### config.mk
export PLATFORM = asap7
export DESIGN_NAME = vga_timing_gen_flat
export DESIGN_NICKNAME = d
export VERILOG_FILES = /design/src/rtl/vga_timing_gen_pkg.sv /design/src/rtl/vga_timing_gen_if.sv /design/src/rtl/vga_timing_gen_axis_counter.sv /design/src/rtl/vga_timing_gen.sv /design/src/flat_wrapper.sv
export SDC_FILE = /design/constraint.sdc
export NUM_CORES = 1
export LEC_CHECK = 0
export ABC_CLOCK_PERIOD_IN_PS = 690
export BUFFER_PORTS_ARGS = -buffer_cell BUFx2_ASAP7_75t_R
export CAP_MARGIN = 20
export CORE_MARGIN = 1.5
export CORE_UTILIZATION = 35
export CORNER = TC
export CTS_CLUSTER_DIAMETER = 8
export CTS_CLUSTER_SIZE = 28
export DETAILED_ROUTE_END_ITERATION = 10
export PLACE_DENSITY = 0.52
export SYNTH_ARGS = -nofsm -noshare
export SYNTH_HDL_FRONTEND = slang
export SYNTH_HIERARCHICAL = 1
export SYNTH_MINIMUM_KEEP_SIZE = 0
export SYNTH_SLANG_ARGS = --single-unit
### constraint.sdc
# times in ps, capacitances in fF
create_clock -name clk0 -period 690 [get_ports clk0]
set_input_delay 103.5 -clock clk0 [delete_from_list [all_inputs] [get_ports clk0]]
set_output_delay 103.5 -clock clk0 [all_outputs]
set_load 2 [all_outputs]
### src/rtl/vga_timing_gen_pkg.sv
`timescale 1ns/1ps
`default_nettype none
// ============================================================================
// Module   : vga_pkg
// Brief    : Default 640x480@60 timing, sync polarity type, width helpers.
// Revision : 1.0 - initial release
// ============================================================================
package vga_pkg;

   localparam int c_DEF_H_ACTIVE = 640;
   localparam int c_DEF_H_FRONT  = 16;
   localparam int c_DEF_H_SYNC   = 96;
   localparam int c_DEF_H_BACK   = 48;
   localparam int c_DEF_V_ACTIVE = 480;
   localparam int c_DEF_V_FRONT  = 10;
   localparam int c_DEF_V_SYNC   = 2;
   localparam int c_DEF_V_BACK   = 33;
   localparam int c_DEF_DIV      = 7;
   localparam int c_DEF_POS_W    = 10;

   typedef enum logic {
      SYNC_ACTIVE_LOW  = 1'b0,
      SYNC_ACTIVE_HIGH = 1'b1
   } sync_pol_e;

   // Bits needed to hold the values 0..value-1.
   function automatic int clog2(input int value);
      int result;
      int rem;
      result = 0;
      rem    = value - 1;
      while (rem > 0) begin
         result = result + 1;
         rem    = rem >> 1;
      end
      return result;
   endfunction

   function automatic int max2(input int a, input int b);
      return (a > b) ? a : b;
   endfunction

endpackage
`default_nettype wire

### src/rtl/vga_timing_gen_if.sv
`timescale 1ns/1ps
`default_nettype none
// ============================================================================
// Module   : vga_timing_gen_if
// Brief    : Pixel-tick inputs and sync/blank/position outputs of the generator.
// Revision : 1.0 - initial release
// ============================================================================
interface vga_timing_gen_if #(
   parameter int POS_W = 10
);
   logic             pix_en;
   logic             resync;
   logic             h_sync;
   logic             v_sync;
   logic             blank_n;
   logic [POS_W-1:0] pos_x;
   logic [POS_W-1:0] pos_y;
   logic             line_start;
   logic             frame_start;

   modport master (
      input  pix_en, resync,
      output h_sync, v_sync, blank_n, pos_x, pos_y, line_start, frame_start
   );

   modport slave (
      output pix_en, resync,
      input  h_sync, v_sync, blank_n, pos_x, pos_y, line_start, frame_start
   );
endinterface
`default_nettype wire

### src/rtl/vga_timing_gen_axis_counter.sv
`timescale 1ns/1ps
`default_nettype none
// ============================================================================
// Module   : vga_axis_counter
// Brief    : One timing axis: position counter, divide sub-counter, decode.
// Revision : 1.0 - initial release
// ============================================================================
module vga_axis_counter
   import vga_pkg::*;
#(
   parameter int        ACTIVE   = c_DEF_H_ACTIVE,
   parameter int        FRONT    = c_DEF_H_FRONT,
   parameter int        SYNC     = c_DEF_H_SYNC,
   parameter int        BACK     = c_DEF_H_BACK,
   parameter int        DIV      = c_DEF_DIV,
   parameter sync_pol_e SYNC_POL = SYNC_ACTIVE_LOW,
   parameter int        CW       = 10,
   parameter int        POS_W    = c_DEF_POS_W
) (
   input  logic             clk0,
   input  logic             rst_n,
   input  logic             i_step,
   input  logic             i_restart,
   output logic             o_wrap,
   output logic             o_active_nxt,
   output logic             o_sync_nxt,
   output logic [POS_W-1:0] o_pos_nxt
);

   localparam int              c_TOTAL      = ACTIVE + FRONT + SYNC + BACK;
   localparam int              c_DW         = max2(1, clog2(DIV));
   localparam logic [CW-1:0]   c_LAST       = CW'(c_TOTAL - 1);
   localparam logic [CW-1:0]   c_ACT_END    = CW'(ACTIVE);
   localparam logic [CW-1:0]   c_ACT_LAST   = CW'(ACTIVE - 1);
   localparam logic [CW-1:0]   c_SYNC_FIRST = CW'(ACTIVE + FRONT);
   localparam logic [CW-1:0]   c_SYNC_LAST  = CW'(ACTIVE + FRONT + SYNC - 1);
   localparam logic [c_DW-1:0] c_DIV_LAST   = c_DW'(DIV - 1);
   localparam logic            c_SYNC_ON    = (SYNC_POL == SYNC_ACTIVE_HIGH);

   logic [CW-1:0]    r_cnt;
   logic [CW-1:0]    w_cnt_nxt;
   logic [c_DW-1:0]  r_div;
   logic [c_DW-1:0]  w_div_nxt;
   logic [POS_W-1:0] r_pos;
   logic [POS_W-1:0] w_pos_nxt;
   logic             w_wrap;
   logic             w_in_sync;

   assign w_wrap = (r_cnt == c_LAST);

   always_comb begin
      w_cnt_nxt = r_cnt;
      w_div_nxt = r_div;
      w_pos_nxt = r_pos;
      if (i_restart || (i_step && w_wrap)) begin
         w_cnt_nxt = '0;
         w_div_nxt = '0;
         w_pos_nxt = '0;
      end else if (i_step) begin
         w_cnt_nxt = r_cnt + 1'b1;
         // Scaled index only moves while the position being entered is visible.
         if (r_cnt < c_ACT_LAST) begin
            if (r_div == c_DIV_LAST) begin
               w_div_nxt = '0;
               w_pos_nxt = r_pos + 1'b1;
            end else begin
               w_div_nxt = r_div + 1'b1;
            end
         end
      end
   end

   always_ff @(posedge clk0 or negedge rst_n) begin
      if (!rst_n) begin
         r_cnt <= c_LAST;
         r_div <= '0;
         r_pos <= '0;
      end else begin
         r_cnt <= w_cnt_nxt;
         r_div <= w_div_nxt;
         r_pos <= w_pos_nxt;
      end
   end

   assign w_in_sync    = (w_cnt_nxt >= c_SYNC_FIRST) && (w_cnt_nxt <= c_SYNC_LAST);
   assign o_wrap       = w_wrap;
   assign o_active_nxt = (w_cnt_nxt < c_ACT_END);
   assign o_sync_nxt   = w_in_sync ? c_SYNC_ON : ~c_SYNC_ON;
   assign o_pos_nxt    = w_pos_nxt;

endmodule
`default_nettype wire

### src/rtl/vga_timing_gen.sv
`timescale 1ns/1ps
`default_nettype none
// ============================================================================
// Module   : vga_timing_gen
// Brief    : Parametrised VGA timing generator with scaled pixel coordinates.
// Revision : 1.0 - initial release
// ============================================================================
module vga_timing_gen
   import vga_pkg::*;
#(
   parameter int        H_ACTIVE   = c_DEF_H_ACTIVE,
   parameter int        H_FRONT    = c_DEF_H_FRONT,
   parameter int        H_SYNC     = c_DEF_H_SYNC,
   parameter int        H_BACK     = c_DEF_H_BACK,
   parameter int        V_ACTIVE   = c_DEF_V_ACTIVE,
   parameter int        V_FRONT    = c_DEF_V_FRONT,
   parameter int        V_SYNC     = c_DEF_V_SYNC,
   parameter int        V_BACK     = c_DEF_V_BACK,
   parameter int        H_DIV      = c_DEF_DIV,
   parameter int        V_DIV      = c_DEF_DIV,
   parameter sync_pol_e H_SYNC_POL = SYNC_ACTIVE_LOW,
   parameter sync_pol_e V_SYNC_POL = SYNC_ACTIVE_LOW,
   parameter int        POS_W      = c_DEF_POS_W
) (
   input  logic             clk0,
   input  logic             rst_n,
   vga_timing_gen_if.master vga
);

   localparam int   c_H_TOTAL = H_ACTIVE + H_FRONT + H_SYNC + H_BACK;
   localparam int   c_V_TOTAL = V_ACTIVE + V_FRONT + V_SYNC + V_BACK;
   localparam int   c_CW      = clog2(max2(c_H_TOTAL, c_V_TOTAL));
   localparam logic c_H_IDLE  = (H_SYNC_POL == SYNC_ACTIVE_LOW);
   localparam logic c_V_IDLE  = (V_SYNC_POL == SYNC_ACTIVE_LOW);

   logic             w_tick;
   logic             w_restart;
   logic             w_h_wrap;
   logic             w_v_wrap;
   logic             w_h_act;
   logic             w_v_act;
   logic             w_active;
   logic             w_h_sync;
   logic             w_v_sync;
   logic [POS_W-1:0] w_x;
   logic [POS_W-1:0] w_y;

   logic             r_h_sync;
   logic             r_v_sync;
   logic             r_blank_n;
   logic [POS_W-1:0] r_pos_x;
   logic [POS_W-1:0] r_pos_y;
   logic             r_line_start;
   logic             r_frame_start;

   assign w_tick    = vga.pix_en;
   assign w_restart = vga.pix_en & vga.resync;

   vga_axis_counter #(
      .ACTIVE   (H_ACTIVE),
      .FRONT    (H_FRONT),
      .SYNC     (H_SYNC),
      .BACK     (H_BACK),
      .DIV      (H_DIV),
      .SYNC_POL (H_SYNC_POL),
      .CW       (c_CW),
      .POS_W    (POS_W)
   ) u_h_axis (
      .clk0         (clk0),
      .rst_n        (rst_n),
      .i_step       (w_tick),
      .i_restart    (w_restart),
      .o_wrap       (w_h_wrap),
      .o_active_nxt (w_h_act),
      .o_sync_nxt   (w_h_sync),
      .o_pos_nxt    (w_x)
   );

   // The vertical axis only moves on the tick that wraps the horizontal one.
   vga_axis_counter #(
      .ACTIVE   (V_ACTIVE),
      .FRONT    (V_FRONT),
      .SYNC     (V_SYNC),
      .BACK     (V_BACK),
      .DIV      (V_DIV),
      .SYNC_POL (V_SYNC_POL),
      .CW       (c_CW),
      .POS_W    (POS_W)
   ) u_v_axis (
      .clk0         (clk0),
      .rst_n        (rst_n),
      .i_step       (w_tick & w_h_wrap),
      .i_restart    (w_restart),
      .o_wrap       (w_v_wrap),
      .o_active_nxt (w_v_act),
      .o_sync_nxt   (w_v_sync),
      .o_pos_nxt    (w_y)
   );

   assign w_active = w_h_act & w_v_act;

   always_ff @(posedge clk0 or negedge rst_n) begin
      if (!rst_n) begin
         r_h_sync      <= c_H_IDLE;
         r_v_sync      <= c_V_IDLE;
         r_blank_n     <= 1'b0;
         r_pos_x       <= '0;
         r_pos_y       <= '0;
         r_line_start  <= 1'b0;
         r_frame_start <= 1'b0;
      end else begin
         r_line_start  <= 1'b0;
         r_frame_start <= 1'b0;
         if (w_tick) begin
            r_h_sync      <= w_h_sync;
            r_v_sync      <= w_v_sync;
            r_blank_n     <= w_active;
            r_pos_x       <= w_active ? w_x : '0;
            r_pos_y       <= w_active ? w_y : '0;
            r_line_start  <= w_restart | w_h_wrap;
            r_frame_start <= w_restart | (w_h_wrap & w_v_wrap);
         end
      end
   end

   assign vga.h_sync      = r_h_sync;
   assign vga.v_sync      = r_v_sync;
   assign vga.blank_n     = r_blank_n;
   assign vga.pos_x       = r_pos_x;
   assign vga.pos_y       = r_pos_y;
   assign vga.line_start  = r_line_start;
   assign vga.frame_start = r_frame_start;

endmodule
`default_nettype wire

### src/flat_wrapper.sv
// flat-port wrapper written by rule: the top's interface ports become plain ports
module vga_timing_gen_flat import vga_pkg::*;
#(
   parameter int        H_ACTIVE   = c_DEF_H_ACTIVE,
   parameter int        H_FRONT    = c_DEF_H_FRONT,
   parameter int        H_SYNC     = c_DEF_H_SYNC,
   parameter int        H_BACK     = c_DEF_H_BACK,
   parameter int        V_ACTIVE   = c_DEF_V_ACTIVE,
   parameter int        V_FRONT    = c_DEF_V_FRONT,
   parameter int        V_SYNC     = c_DEF_V_SYNC,
   parameter int        V_BACK     = c_DEF_V_BACK,
   parameter int        H_DIV      = c_DEF_DIV,
   parameter int        V_DIV      = c_DEF_DIV,
   parameter sync_pol_e H_SYNC_POL = SYNC_ACTIVE_LOW,
   parameter sync_pol_e V_SYNC_POL = SYNC_ACTIVE_LOW,
   parameter int        POS_W      = c_DEF_POS_W
)
  (clk0, rst_n, vga_pix_en, vga_resync, vga_h_sync, vga_v_sync, vga_blank_n, vga_pos_x, vga_pos_y, vga_line_start, vga_frame_start);
  vga_timing_gen_if #(.POS_W(POS_W)) vga_i ();
  input  logic clk0;
  input  logic rst_n;
  input wire logic [$bits(vga_i.pix_en)-1:0] vga_pix_en;
  input wire logic [$bits(vga_i.resync)-1:0] vga_resync;
  output wire logic [$bits(vga_i.h_sync)-1:0] vga_h_sync;
  output wire logic [$bits(vga_i.v_sync)-1:0] vga_v_sync;
  output wire logic [$bits(vga_i.blank_n)-1:0] vga_blank_n;
  output wire logic [$bits(vga_i.pos_x)-1:0] vga_pos_x;
  output wire logic [$bits(vga_i.pos_y)-1:0] vga_pos_y;
  output wire logic [$bits(vga_i.line_start)-1:0] vga_line_start;
  output wire logic [$bits(vga_i.frame_start)-1:0] vga_frame_start;
  assign vga_i.pix_en = vga_pix_en;
  assign vga_i.resync = vga_resync;
  assign vga_h_sync = vga_i.h_sync;
  assign vga_v_sync = vga_i.v_sync;
  assign vga_blank_n = vga_i.blank_n;
  assign vga_pos_x = vga_i.pos_x;
  assign vga_pos_y = vga_i.pos_y;
  assign vga_line_start = vga_i.line_start;
  assign vga_frame_start = vga_i.frame_start;
  vga_timing_gen #(.H_ACTIVE(H_ACTIVE), .H_FRONT(H_FRONT), .H_SYNC(H_SYNC), .H_BACK(H_BACK), .V_ACTIVE(V_ACTIVE), .V_FRONT(V_FRONT), .V_SYNC(V_SYNC), .V_BACK(V_BACK), .H_DIV(H_DIV), .V_DIV(V_DIV), .H_SYNC_POL(H_SYNC_POL), .V_SYNC_POL(V_SYNC_POL), .POS_W(POS_W)) u_core (.clk0(clk0), .rst_n(rst_n), .vga(vga_i));
endmodule
Yosys cells after proc, flatten, opt, wreduce, memory -nomap -nowiden
Cells that the tools add are included.

storage, ports and cells
  register bits after elaboration = 71
  input port bits = 4
  output and inout bits = 25
  word-level logic and storage cells = 75

operators by class
  $add $sub $neg = 6
  magnitude comparators = 8
  equal/unequal tests = 4
  muxes and demuxes = 26
  bitwise logic cells = 6
  reduce and logical (&&, ||, !) cells = 12

operator list
  operator               number
  $mux 10                14
  $add 10x1->10 const B  4
  $mux 3                 8
  $eq 10x10->1 const B   2
  $lt 10x10->1 const B   2
  $lt 10x9->1 const B    2
  $ge 10x10->1 const B   1
  $ge 10x9->1 const B    1
  $le 10x10->1 const B   1
  $le 10x9->1 const B    1
  $reduce_bool 2->1      4
  $add 3x1->3 const B    2
  $eq 3x3->1 const B     2
  $and 1x1->1            4
  $logic_and 1x1->1      4
  $mux 1                 4
  $reduce_and 2->1       2
  $logic_or 1x1->1       2
  $or 1x1->1             2

Logic depth before layout (Yosys ltp)
Gate-level depths: netlist (run 1).

  word-level depth = 8
  gate-level depth with buffers = 12

Cells and area by module
Netlist (run 1), hierarchy kept.

by module, submodules not included
  module                               times used  cells an instance  area each (um2)  sequential area each (um2)
  vga_axis_counter at u_core.u_v_axis  1           151                21.054           8.719
  vga_axis_counter at u_core.u_h_axis  1           135                19.464           8.719
  vga_timing_gen                       1           112                17.029           9.477

Worst setup path after synthesis (run 1)
Ideal clock, no wire load.

  kind = register -> register
  from = register u_core.u_h_axis.r_cnt[0]
  to = register u_core.r_pos_y[7], in the netlist u_core/vga.pos_y[7]
  setup time = 18.8 ps
  data arrival time = 378.1 ps
  path slack = 293.2 ps
  cell stages (with the launch flop) = 11
  cell sequence = DFFASRHQNx1 -> OR5x1 -> NOR2x1 -> AND2x2 -> AND5x1 -> AO21x1 -> BUFx2 -> AO221x1 -> BUFx2 -> AND4x1 -> AO21x2

between the ends
  cells in the longest elaborated chain, start to end = 8

RTL lines
  what                      RTL line                           RTL
  start: declaration        vga_timing_gen_axis_counter.sv:40  logic [CW-1:0] r_cnt;
  start signal: assignment  vga_timing_gen_axis_counter.sv:75  r_cnt <= c_LAST;
  start signal: assignment  vga_timing_gen_axis_counter.sv:79  r_cnt <= w_cnt_nxt;
  $eq 10x10->1 (*)          vga_timing_gen_axis_counter.sv:49  assign w_wrap = (r_cnt == c_LAST);
  net u_core.w_h_wrap       vga_timing_gen.sv:38               logic w_h_wrap;
  $and 1x1->1 (*)           vga_timing_gen.sv:92               .i_step (w_tick & w_h_wrap),
  $logic_and 1x1->1         vga_timing_gen_axis_counter.sv:55  if (i_restart || (i_step && w_wrap)) begin
  $logic_or 1x1->1          vga_timing_gen_axis_counter.sv:55
  $mux 10 (*)               vga_timing_gen_axis_counter.sv:55
  $lt 10x9->1 (*)           vga_timing_gen_axis_counter.sv:87  assign o_active_nxt = (w_cnt_nxt < c_ACT_END);
  net u_core.w_v_act        vga_timing_gen.sv:41               logic w_v_act;
  $and 1x1->1 (*)           vga_timing_gen.sv:100              assign w_active = w_h_act & w_v_act;
  $mux 10 (*)               vga_timing_gen.sv:119              r_pos_y <= w_active ? w_y : '0;
  end signal: assignment    vga_timing_gen.sv:119
  end: declaration          vga_timing_gen.sv:52               logic [POS_W-1:0] r_pos_y;

The timed path passes the listed nets; every way through them passes the cells marked *.
A chain may end at the register's enable or synchronous reset.

Final worst setup path (run 1)
  from = register u_core.u_h_axis.r_cnt[0]
  to = register u_core.r_pos_x[4], in the netlist u_core/vga.pos_x[4]

between the ends
  cells in the longest elaborated chain, start to end = 8

RTL lines
  what                    RTL line                           RTL
  $eq 10x10->1 (*)        vga_timing_gen_axis_counter.sv:49
  net u_core.w_h_wrap     vga_timing_gen.sv:38
  $and 1x1->1 (*)         vga_timing_gen.sv:92
  $logic_and 1x1->1       vga_timing_gen_axis_counter.sv:55
  $logic_or 1x1->1        vga_timing_gen_axis_counter.sv:55
  $mux 10 (*)             vga_timing_gen_axis_counter.sv:55
  $lt 10x9->1 (*)         vga_timing_gen_axis_counter.sv:87
  net u_core.w_v_act      vga_timing_gen.sv:41
  $and 1x1->1 (*)         vga_timing_gen.sv:100
  $mux 10 (*)             vga_timing_gen.sv:118              r_pos_x <= w_active ? w_x : '0;
  end signal: assignment  vga_timing_gen.sv:118
  end: declaration        vga_timing_gen.sv:51               logic [POS_W-1:0] r_pos_x;

Marks and branches as above.

==> key figures, run 1 <==
Worst setup path
  • Startpoint types: flip-flop
  • WP data arrival: 520 ps
  • Crit Path Max Fanout: 21
  • WP buf/inv: 0
  • Critical-path top delay cell: AO221x1
  • Crit path required time: around 740 ps
  • CP Class: flip-flop to flip-flop
  • Max incr delay on CP: 88 ps
  • Crit path max-delay family: simple AND/OR/NAND/NOR gates
  • Worst Setup End Kind: flip-flop
  • Crit path cell chain: OR5x1 -> NOR2x1 -> AND2x2 -> AND5x1 -> AO21x1 -> AO221x1 -> AND4x1 -> AO21x2

Timing
  • Worst slew pin tran: 209 ps
  • Max Fclk: around 2.1 GHz
  • Max_slew headroom: 0.346
  • RSZ-0062 raised after global routing: false
  • Min cycle time layout: about 470 ps
  • Final TNS setup: 0 ps
  • Final Cycle Share: 0.687
  • Setup WS post-layout: 216 ps
  • Final setup fails: 0
  • Max-slew violation count: 0
  • Final Skew: 3.70 ps
  • Final Hold Fails: 0

Synth
  • Synth Warn #: 35
  • Post-synth top area cell: DFFASRHQNx1
  • Count leader, synth: DFFASRHQNx1
  • Synth area leaders: DFFASRHQNx1 47%, AND4x1 4.6%, INVx1 4.5%
  • Synthesized flop and latch total: 71
  • Synth cell count leaders: 71 x DFFASRHQNx1, 59 x INVx1, 26 x AND4x1, 23 x AND3x1, 22 x AO21x2
  • Synth Flop Type: DFFASRHQNx1
  • Cells after Synth: 398
  • Avg Cell Area, Syn: between 0.1 and 0.15 um^2
  • Cell Area, Synth: 57.5 um^2
  • Count of cell types in the netlist: 35
  • Asr flop ratio synth: 1.00
  • Top cell type's share of synthesized area: 0.468
  • Sequential share of the synthesized area: 0.468

Power and ir drop
  • Flop pwr share: 0.424
  • Gate power share: 0.106
  • Switching share of power: 0.321
  • Leak: about 45 nW
  • Power Dens Cells: roughly 2800 mW/mm^2
  • Part of the power in the clock network: 0.470
  • Switching power: between 50 and 60 uW
  • Worst ir drop on vdd: between 900 and 1000 uV
  • Internal power: 125 uW

Job
  • Max-Cap Viols: 0

Clock network
  • Clock Latency Late Sink: 63 ps
  • CTS buffer count: 9
  • H-tree depth: 3
  • CTS resizes: 0
  • TritonCTS clock tree: built
  • Hold buffer count at cts: 0
  • CTS Sinks: 71
  • Root Driver: BUFx4
  • Max Root-Sink Buffers: 2
  • Reg clk slew, reported paths: approximately 23 ps
  • Setup Buffers After CTS: 0

Status
  • Status: completed

Layout
  • Fillers: just over 800
  • P&R area growth vs syn: 12.5%
  • Final Net Count: approximately 490
  • Final non-filler cell total: between 500 and 600
  • Share of layout cells above drive strength 1: 0.254
  • Antenna diodes: 0
  • Sequential cell area: roughly 27 um^2
  • Area of the multi-input gates: 25.4 um^2

Global route
  • GRT Util Overall: 0.0539
  • First-pass GRT wire length: 1740 um
  • Final global-route overflow total: 0
  • Vias in the first global route: 3,530
  • Pin count of the biggest net entering global routing: 43

Routing
  • DR vias: ~3,800
  • Via density: approximately 6.5
  • Routed WL: 1060 um
  • DRC: 0
  • Post-DRT Antenna Nets: 0
  • 1st-pass router iterations: 4
  • DRT iter0 DRCs: between 100 and 150
  • Routed WL per cell: between 1.5 and 2 um

Floorplanning
  • Chip height: 15.8 um
  • Core area: around 160 um^2
  • Die W: roughly 16 um
  • I/O pins: 29
  • Initial core utilization: 0.354
  • Die area: approximately 250 um^2
  • Site Rows: 47

Placement
  • Final GP Congestion: 0.534
  • Placed Cells: around 570
  • Setup WS pre-CTS: 177 ps
  • DP HPWL: 745 um
  • PortBufs: 28

Hold path
  • Hold Path Class: primary input to flip-flop
## registers in the layout, indices dropped and copies added (netlist names), 3 cells and up
register	flops
u_core/u_h_axis/r_cnt	10
u_core/u_v_axis/r_div	3
u_core/u_h_axis/r_pos	10
u_core/u_v_axis/r_pos	10
u_core/u_v_axis/r_cnt	10
u_core/u_h_axis/r_div	3
u_core/vga.pos_x	10
u_core/vga.pos_y	10
## cell families after synthesis
logic type	after synthesis	share of synthesized area
buf+inv	81	0.0882
xor+xnor	12	0.0339
simple gates	148	0.249
compound gates	83	0.159
other cells	3	0.00228
flops	71	0.468
## path summary, 6_finish.rpt
| check | depth (start not counted) | start | slack, ps | to |
|---|---|---|---|---|
| min reg2reg | 2 | u_core/vga.v_sync$_DFFE_PN1P_ | 71 | u_core/vga.v_sync$_DFFE_PN1P_ |
| min | 2 | vga_resync | 64 | u_core/vga.line_start$_DFF_PN0_ |
| max reg2reg | 8 | u_core/u_h_axis/r_cnt[0]$_DFF_PN1_ | 216 | u_core/vga.pos_x[4]$_DFFE_PN0P_ |
| min in group asynchronous | 1 | rst_n | 75 | u_core/u_h_axis/r_div[2]$_DFFE_PN0P_ |
| max in group asynchronous | 2 | rst_n | 456 | u_core/u_h_axis/r_cnt[4]$_DFF_PN1_ |
| max | 8 | u_core/u_h_axis/r_cnt[0]$_DFF_PN1_ | 216 | u_core/vga.pos_x[4]$_DFFE_PN0P_ |
## worst reg2reg max path, delay by kind of cell (launching register included)
kind	cells	stage delay (ps)
compound gates	3	151
flops	1	79
simple gates	5	227
## area by class of cell
cell class / count / share of cell area
clock buffers: 13 / 0.0250
clock inverters: 2 / 0.00248
inverters: 60 / 0.0410
multi-input cells: 243 / 0.393
flip-flops and latches: 71 / 0.416
well taps: 94 / 0.0423
tie cells: 71 / 0.0480
repair buffers: 29 / 0.0329
## cell usage in the layout (no fill, tap or decap)
| cell | synthesis | layout |
|---|---|---|
| AND3x2 | 3 | 3 |
| AOI22x1 | 1 | 1 |
| NOR2x1 | 16 | 16 |
| BUFx4 | 0 | 9 |
| INVx3 | 1 | 2 |
| NAND3x1 | 1 | 1 |
| OR2x2 | 5 | 5 |
| INVx1 | 59 | 59 |
| NOR3x1 | 4 | 4 |
| AND2x2 | 18 | 18 |
| OR3x2 | 1 | 1 |
| INVx4 | 0 | 1 |
| XNOR2x2 | 7 | 7 |
| AND3x1 | 23 | 23 |
| OR3x1 | 7 | 7 |
| OAI21x1 | 10 | 10 |
| AO21x2 | 22 | 22 |
| AOI21x1 | 8 | 8 |
| OR4x1 | 15 | 15 |
| BUFx8 | 0 | 4 |
| OR5x1 | 8 | 8 |
| BUFx3 | 7 | 1 |
| XNOR2x1 | 2 | 2 |
| DFFASRHQNx1 | 71 | 71 |
| AO221x1 | 3 | 3 |
| TIEHIx1 | 3 | 71 |
| AOI211x1 | 1 | 1 |
| XOR2x2 | 3 | 3 |
| OA21x2 | 8 | 8 |
| OA211x2 | 10 | 10 |
| AO21x1 | 18 | 18 |
| AND4x1 | 26 | 26 |
| BUFx2 | 8 | 28 |
| AND5x1 | 5 | 5 |
| AO31x2 | 2 | 2 |
| NAND2x1 | 16 | 16 |
## per-stage QoR
step	hold WS (ps)	instance area [um^2]	power, mW	util
after floorplan	67.6	60.5	0.0963	-
after global placement	70.8	63.0	0.0996	0.388
after detailed placement	71.3	63.0	0.0998	0.388
after CTS	61.0	64.7	0.186	0.399
after global routing	58.3	64.7	0.191	0.399
final	64.1	64.7	0.184	0.399
## routing by layer
| layer | GRT usage | wire length (um) | vias to the layer above |
|---|---|---|---|
| M7 | 0 | 0 | - |
| M6 | 0 | 0 | 0 |
| M5 | 0.0126 | 24 | 0 |
| M4 | 0.0220 | 69 | 30 |
| M3 | 0.109 | 537 | 130 |
| M2 | 0.119 | 428 | 2164 |
| M1 | - | - | 1475 |
## power by group through the flow
stage,Clock [mW],Combinational (mW),Sequential (mW)
floorplan,0,0.0166,0.0797
global placement,0,0.0194,0.0802
detailed placement,0,0.0196,0.0802
CTS,0.0884,0.0196,0.0779
global route,0.0923,0.0209,0.0781
finish,0.0863,0.0194,0.0779
No activity file was read; power rests on OpenSTA's default activity.
==> run 2: changes to the inputs <==
--- a/config.mk
+++ b/config.mk
@@ -5,7 +5,7 @@
 export SDC_FILE = /design/constraint.sdc
 export NUM_CORES = 1
 export LEC_CHECK = 0
-export ABC_CLOCK_PERIOD_IN_PS = 690
+export ABC_CLOCK_PERIOD_IN_PS = 480
 export BUFFER_PORTS_ARGS = -buffer_cell BUFx2_ASAP7_75t_R
 export CAP_MARGIN = 20
 export CORE_MARGIN = 1.5
==> constraint.sdc (replaced) <==
# times in ps, capacitances in fF
create_clock -name clk0 -period 480 [get_ports clk0]
set_input_delay 72 -clock clk0 [delete_from_list [all_inputs] [get_ports clk0]]
set_output_delay 72 -clock clk0 [all_outputs]
set_load 2 [all_outputs]
==> run 2 against run 1 <==
- first-iteration DRC count grew 49%
- setup slack lost 160 ps
- design area grew 0.56%
- clock power grew 40%
- sequential share of layout area shrank 0.23 points
- clock skew grew 0.72 ps
- wire length grew 4.2%
- flip-flop and latch count is the same
- power grew 43%
- register-to-register slack lost 160 ps
- critical endpoint is now u_core/vga.pos_y[4]$_DFFE_PN0P_
- largest cell class unchanged
- highest routed layer unchanged
==> key figures, run 2 (synthesis results as in run 1) <==
Power and ir drop
  • Final Power: 262 uW (+43%)
  • Power Dens Cells: 4020 mW/mm^2 (+42%)
  • Worst ir drop on vdd: 1290 uV (+33%)
  • Leak: 45.7 nW (+1.4%)

Layout
  • Final Net Count: 494 (+1.0%)
  • Final design utilization: 0.401 (+0.00224)
  • Most frequent cells in the layout: 71 x DFFASRHQNx1, 71 x TIEHIx1, 59 x INVx1
  • Antenna diodes: 0 (unchanged)
  • Fillers: 830 (+0.61%)
  • Share of layout cells above drive strength 1: 0.263 (+0.00905)
  • Final non-filler cell total: 589 (+1.0%)
  • P&R area growth vs syn: 13.1%

Clock network
  • H-tree depth: 3 (unchanged)
  • CTS buffer count: 9 (unchanged)
  • Reg clk slew, reported paths: 23 ps (about the same)
  • CTS Sinks: 71 (unchanged)
  • Clock Latency Late Sink: 64 ps (about the same)
  • Root Driver: BUFx4
  • Max Root-Sink Buffers: 2 (unchanged)
  • TritonCTS clock tree: built
  • CTS resizes: 0 (unchanged)
  • Hold buffer count at cts: 0 (unchanged)
  • Setup Buffers After CTS: 0 (unchanged)

Worst setup path
  • R2R Setup Slk: 57 ps (-159 ps)
  • CP Class: flip-flop to flip-flop
  • Crit path required time: 527 ps (-209 ps)
  • Crit path max-delay family: simple AND/OR/NAND/NOR gates
  • Worst Setup End Kind: flip-flop
  • WP data arrival: 470 ps (-50 ps)
  • Startpoint types: flip-flop
  • Crit path cell chain: OR5x1 -> NOR2x1 -> AND2x2 -> AND2x2 -> OA211x2 -> AND3x1 -> OA21x2 -> AND4x1 -> AO21x2
  • Crit-path most repeated cell: AND2x2
  • Max incr delay on CP: 78 ps (-10 ps)
  • Crit Path Max Fanout: 23 (+9.5%)
  • WP buf/inv: 0 (unchanged)
  • Critical-path top delay cell: DFFASRHQNx1

Floorplanning
  • Die area: 250 um^2 (unchanged)
  • Core area: 162 um^2 (unchanged)
  • Site Rows: 47 (unchanged)
  • Initial core utilization: 0.354 (unchanged)
  • I/O pins: 29 (unchanged)
  • Die W: 15.8 um (unchanged)
  • Chip height: 15.8 um (unchanged)

Routing
  • DRT iter0 DRCs: 158 (+49%)
  • Via density: 6.52 (about the same)
  • Post-DRT Antenna Nets: 0 (unchanged)
  • M2 Wirelength: 459 um (+7.2%)
  • DR vias: 3,841 (+1.1%)
  • WL M4: 52 um (-25%)
  • 1st-pass router iterations: 3 (-1)
  • Routed WL: 1100 um (+4.2%)
  • Routed WL per cell: 1.87 um (+3.1%)
  • DRC: 0 (unchanged)
  • DR WL M3: 554 um (+3.2%)

Status
  • Status: completed

Timing
  • Final TNS setup: 0 ps (unchanged)
  • Max Fclk: 2.36 GHz (+12%)
  • Final Skew: 4.41 ps (+0.717 ps)
  • Final Hold Fails: 0 (unchanged)
  • RSZ-0062 raised after global routing: false
  • Final Cycle Share: 0.881 (+0.194)
  • Max-slew violation count: 0 (unchanged)
  • Min cycle time layout: 423 ps (-51.2 ps)
  • Worst slew pin tran: 205 ps (-4.04 ps)
  • Final setup fails: 0 (unchanged)
  • Max_slew headroom: 0.359 (+0.0126)
  • Setup WS post-layout: 57.1 ps (-159 ps)

Global route
  • GRT Util Overall: 0.0564 (+0.00251)
  • Vias in the first global route: 3,682 (+4.3%)
  • First-pass GRT wire length: 1800 um (+3.9%)
  • Pin count of the biggest net entering global routing: 42 (-2.3%)
  • Final global-route overflow total: 0 (unchanged)

Placement
  • PortBufs: 28 (unchanged)
  • Setup WS pre-CTS: 63.3 ps (-114 ps)
  • DP HPWL: 738 um (-0.95%)
  • Final GP Congestion: 0.508 (-4.9%)
  • Placed Cells: 573 (+0.88%)

Job
  • Max-Cap Viols: 0 (unchanged)

Hold path
  • Hold Path Class: primary input to flip-flop
-- run 2: per-stage QoR --
step | instance area (um^2) | hold WS [ps]
floorplan | 60.5 | 45.3
global placement | 63.4 | 71.5
CTS | 65.1 | 30.4
finish | 65.1 | 33.0
detailed placement | 63.4 | 70.6
global route | 65.1 | 27.4
-- run 2: layer usage --
layer / vias up / track usage / part of all wire
M1: 1486 / - / -
M3: 124 / 0.110 / 0.50
M6: 0 / 0 / 0
M7: - / 0 / 0
M2: 2198 / 0.129 / 0.42
M5: 0 / 0.0213 / 0.033
M4: 33 / 0.0154 / 0.047
-- run 2: layout make-up --
cell class	count	area [um^2]	area share
Clock buffer	12	1.37	0.0210
Clock inverter	4	0.335	0.00515
Inverter	60	2.65	0.0408
Multi-Input combinational cell	243	25.4	0.391
Sequential cell	71	26.9	0.413
Tap cell	94	2.74	0.0421
Tie cell	71	3.11	0.0477
Timing Repair Buffer	34	2.57	0.0394
-- run 2: power by group --
group | internal [mW] | total [mW] | leakage (nW) | switching, mW
Clock | 0.0552 | 0.121 | 2.07 | 0.0658
Combinational | 0.00991 | 0.0287 | 33.4 | 0.0188
Sequential | 0.106 | 0.112 | 10.3 | 0.00553
-- run 2: final timing paths --
| check | startpoint | depth (start not counted) | endpoint |
|---|---|---|---|
| worst min-delay path | vga_resync | 2 | u_core/vga.line_start$_DFF_PN0_ |
| max in group asynchronous | rst_n | 2 | u_core/u_v_axis/r_pos[5]$_DFF_PN0_ |
| worst max-delay path | u_core/u_h_axis/r_cnt[0]$_DFF_PN1_ | 9 | u_core/vga.pos_y[4]$_DFFE_PN0P_ |
| worst min register to register | u_core/vga.pos_y[7]$_DFFE_PN0P_ | 2 | u_core/vga.pos_y[7]$_DFFE_PN0P_ |
| worst max register to register | u_core/u_h_axis/r_cnt[0]$_DFF_PN1_ | 9 | u_core/vga.pos_y[4]$_DFFE_PN0P_ |
| min in group asynchronous | rst_n | 1 | u_core/vga.line_start$_DFF_PN0_ |
-- run 2: worst reg2reg max path: cells and delay by family, from the launching register on --
family          cells  stage delay [ps]
flops               1               78
compound gates      3              111
simple gates        6              219
==> run 3: changes to the inputs <==
--- a/config.mk
+++ b/config.mk
@@ -14,7 +14,8 @@
 export CTS_CLUSTER_DIAMETER = 8
 export CTS_CLUSTER_SIZE = 28
 export DETAILED_ROUTE_END_ITERATION = 10
-export PLACE_DENSITY = 0.52
+export GPL_ROUTABILITY_DRIVEN = 0
+export HOLD_SLACK_MARGIN = 12.0
 export SYNTH_ARGS = -nofsm -noshare
 export SYNTH_HDL_FRONTEND = slang
 export SYNTH_HIERARCHICAL = 1
==> run 3 against run 2 <==
- setup slack got worse by 12 ps
- clock skew rose by 0.34 ps
- count of clock-buffer cells in the layout fell by 1
- cell count fell by 0.17%
- flip-flop and latch count did not move
- critical path depth did not move
- worst hold slack got worse by 1.9 ps
- global-route usage barely moved
- sequential power barely moved
==> key figures, run 3 (synthesis results as in run 1) <==
Status
  • Status: completed

Worst setup path
  • Reg2reg end: u_core/vga.pos_x[4]$_DFFE_PN0P_
  • WP data arrival: 483 ps (+13 ps)
  • Setup crit start: u_core/u_h_axis/r_cnt[0]$_DFF_PN1_
  • Max incr delay on CP: 78 ps (about the same)
  • R2R Setup Slk: 45 ps (-12 ps)
  • Critical-path top delay cell: DFFASRHQNx1
  • Crit path required time: 529 ps (about the same)
  • Startpoint types: flip-flop
  • RR Startpoint: u_core/u_h_axis/r_cnt[0]$_DFF_PN1_
  • Crit path cell chain: OR5x1 -> NOR2x1 -> AND2x2 -> AND5x1 -> AO21x1 -> AO221x1 -> BUFx3 -> AND4x1 -> AO21x2
  • Crit Path Max Fanout: 21 (-8.7%)
  • CP Class: flip-flop to flip-flop
  • Worst Setup End Kind: flip-flop
  • Worst r2r path cells: 9 (unchanged)
  • Crit path capture: u_core/vga.pos_x[4]$_DFFE_PN0P_

Routing
  • Post-DRT Antenna Nets: 0 (unchanged)
  • DRT iter0 DRCs: 75 (-53%)
  • DRC: 0 (unchanged)
  • Via density: 6.71 (+2.8%)
  • DR vias: 3,943 (+2.7%)
  • 1st-pass router iterations: 4 (+1)
  • Routed WL: 1100 um (-0.54%)
  • Routed WL per cell: 1.87 um (-0.37%)

Global route
  • Final global-route overflow total: 0 (unchanged)
  • First-pass GRT wire length: 1800 um (about the same)
  • GRT Util Overall: 0.0561 (-0.000222)
  • Vias in the first global route: 3,698 (+0.43%)
  • Pin count of the biggest net entering global routing: 54 (+29%)

Timing
  • Final setup fails: 0 (unchanged)
  • Max_slew headroom: 0.0254 (-0.334)
  • Min cycle time layout: 435 ps (+11.9 ps)
  • Hold WS: 31.1 ps (-1.91 ps)
  • Worst slew pin tran: 312 ps (+107 ps)
  • Setup WS post-layout: 45.3 ps (-11.9 ps)
  • Final Hold Fails: 0 (unchanged)
  • Final TNS setup: 0 ps (unchanged)
  • RSZ-0062 raised after global routing: false
  • Max-slew violation count: 0 (unchanged)
  • Final Cycle Share: 0.906 (+0.0247)
  • Max Fclk: 2.30 GHz (-2.7%)
  • Final Skew: 4.76 ps (+0.343 ps)

Placement
  • PortBufs: 28 (unchanged)
  • Placed Cells: 572 (-0.17%)
  • Setup WS pre-CTS: 56.0 ps (-7.27 ps)
  • DP HPWL: 750 um (+1.7%)
  • Placed inst area: 63.3 um^2 (-0.14%)

Clock network
  • Setup Buffers After CTS: 0 (unchanged)
  • CTS buffer count: 9 (unchanged)
  • Clock Latency Late Sink: 65 ps (about the same)
  • CTS resizes: 0 (unchanged)
  • Reg clk slew, reported paths: 25 ps (+2 ps)
  • Root Driver: BUFx4
  • H-tree depth: 3 (unchanged)
  • TritonCTS clock tree: built
  • Hold buffer count at cts: 0 (unchanged)
  • Max Root-Sink Buffers: 2 (unchanged)
  • CTS Sinks: 71 (unchanged)

Power and ir drop
  • Worst ir drop on vdd: 1250 uV (-3.0%)
  • Power Dens Cells: 4080 mW/mm^2 (+1.6%)
  • Leak: 45.7 nW (about the same)

Layout
  • Most frequent cells in the layout: 71 x DFFASRHQNx1, 71 x TIEHIx1, 59 x INVx1
  • Antenna diodes: 0 (unchanged)
  • Design area: 65.1 um^2 (about the same)
  • Final non-filler cell total: 588 (-0.17%)
  • Final Net Count: 493 (-0.20%)
  • P&R area growth vs syn: 13.1% (about the same)
  • Share of layout cells above drive strength 1: 0.261 (-0.00149)

Floorplanning
  • Core area: 162 um^2 (unchanged)
  • I/O pins: 29 (unchanged)
  • Die area: 250 um^2 (unchanged)
  • Die W: 15.8 um (unchanged)
  • Initial core utilization: 0.354 (unchanged)
  • Chip height: 15.8 um (unchanged)
  • Site Rows: 47 (unchanged)

Hold path
  • Hold Path Class: primary input to flip-flop

Job
  • Max-Cap Viols: 0 (unchanged)
run 3: cell count changes in the layout (fill, tap and decap cells not counted):
| cell | change |
|---|---|
| INVx6 | +1 |
| BUFx3 | -1 |
| BUFx2 | -1 |
| INVx3 | -2 |
| INVx4 | +2 |
run 3: power breakdown:
part	internal (mW)	switching [mW]	leakage, nW
clock	0.0551	0.0700	2.21
sequential	0.106	0.00558	10.3
combinational	0.00977	0.0190	33.3
total	0.171	0.0946	45.7
run 3: worst min-delay path by stage:
stage | from | end | cells after the start
final | vga_resync | u_core/vga.line_start$_DFF_PN0_ | 2
after floorplan | rst_n | u_core/u_h_axis/r_cnt[0]$_DFF_PN1_ | 0
after global routing | vga_resync | u_core/vga.line_start$_DFF_PN0_ | 2
after detailed placement | u_core/vga.v_sync$_DFFE_PN1P_ | u_core/vga.v_sync$_DFFE_PN1P_ | 2
after global placement | u_core/vga.v_sync$_DFFE_PN1P_ | u_core/vga.v_sync$_DFFE_PN1P_ | 2
after CTS | vga_resync | u_core/vga.line_start$_DFF_PN0_ | 2
run 3: per-stage QoR:
stage          utilization  total power, mW
2_1_floorplan            -            0.138
3_3_place_gp         0.390            0.144
3_5_place_dp         0.390            0.144
4_1_cts              0.401            0.268
5_1_grt              0.401            0.276
6_report             0.401            0.266
run 3: metal layers:
layer / up-vias / routed length (um) / track usage
M7: - / 0 / 0
M6: 0 / 0 / 0
M5: 0 / 32 / 0.0182
M4: 33 / 70 / 0.0166
M3: 178 / 567 / 0.117
M2: 2248 / 426 / 0.121
M1: 1484 / - / -
run 3: layout make-up:
cell class | instances | area, um^2
tap | 94 | 2.74
inverter | 60 | 2.65
sequential | 71 | 26.9
clock inverter | 5 | 0.481
clock buffer | 11 | 1.30
timing repair buffer | 33 | 2.48
fill | 829 | 97.3
multi-input combinational | 243 | 25.4
tie | 71 | 3.11
run 3: worst max-delay path: cells and delay by family, from the launching register on:
kind	cells	cell delay, ps
buffers and inverters	1	37
AOI/OAI and AO/OA	3	94
and+or+nand+nor	5	202
DFF	1	78
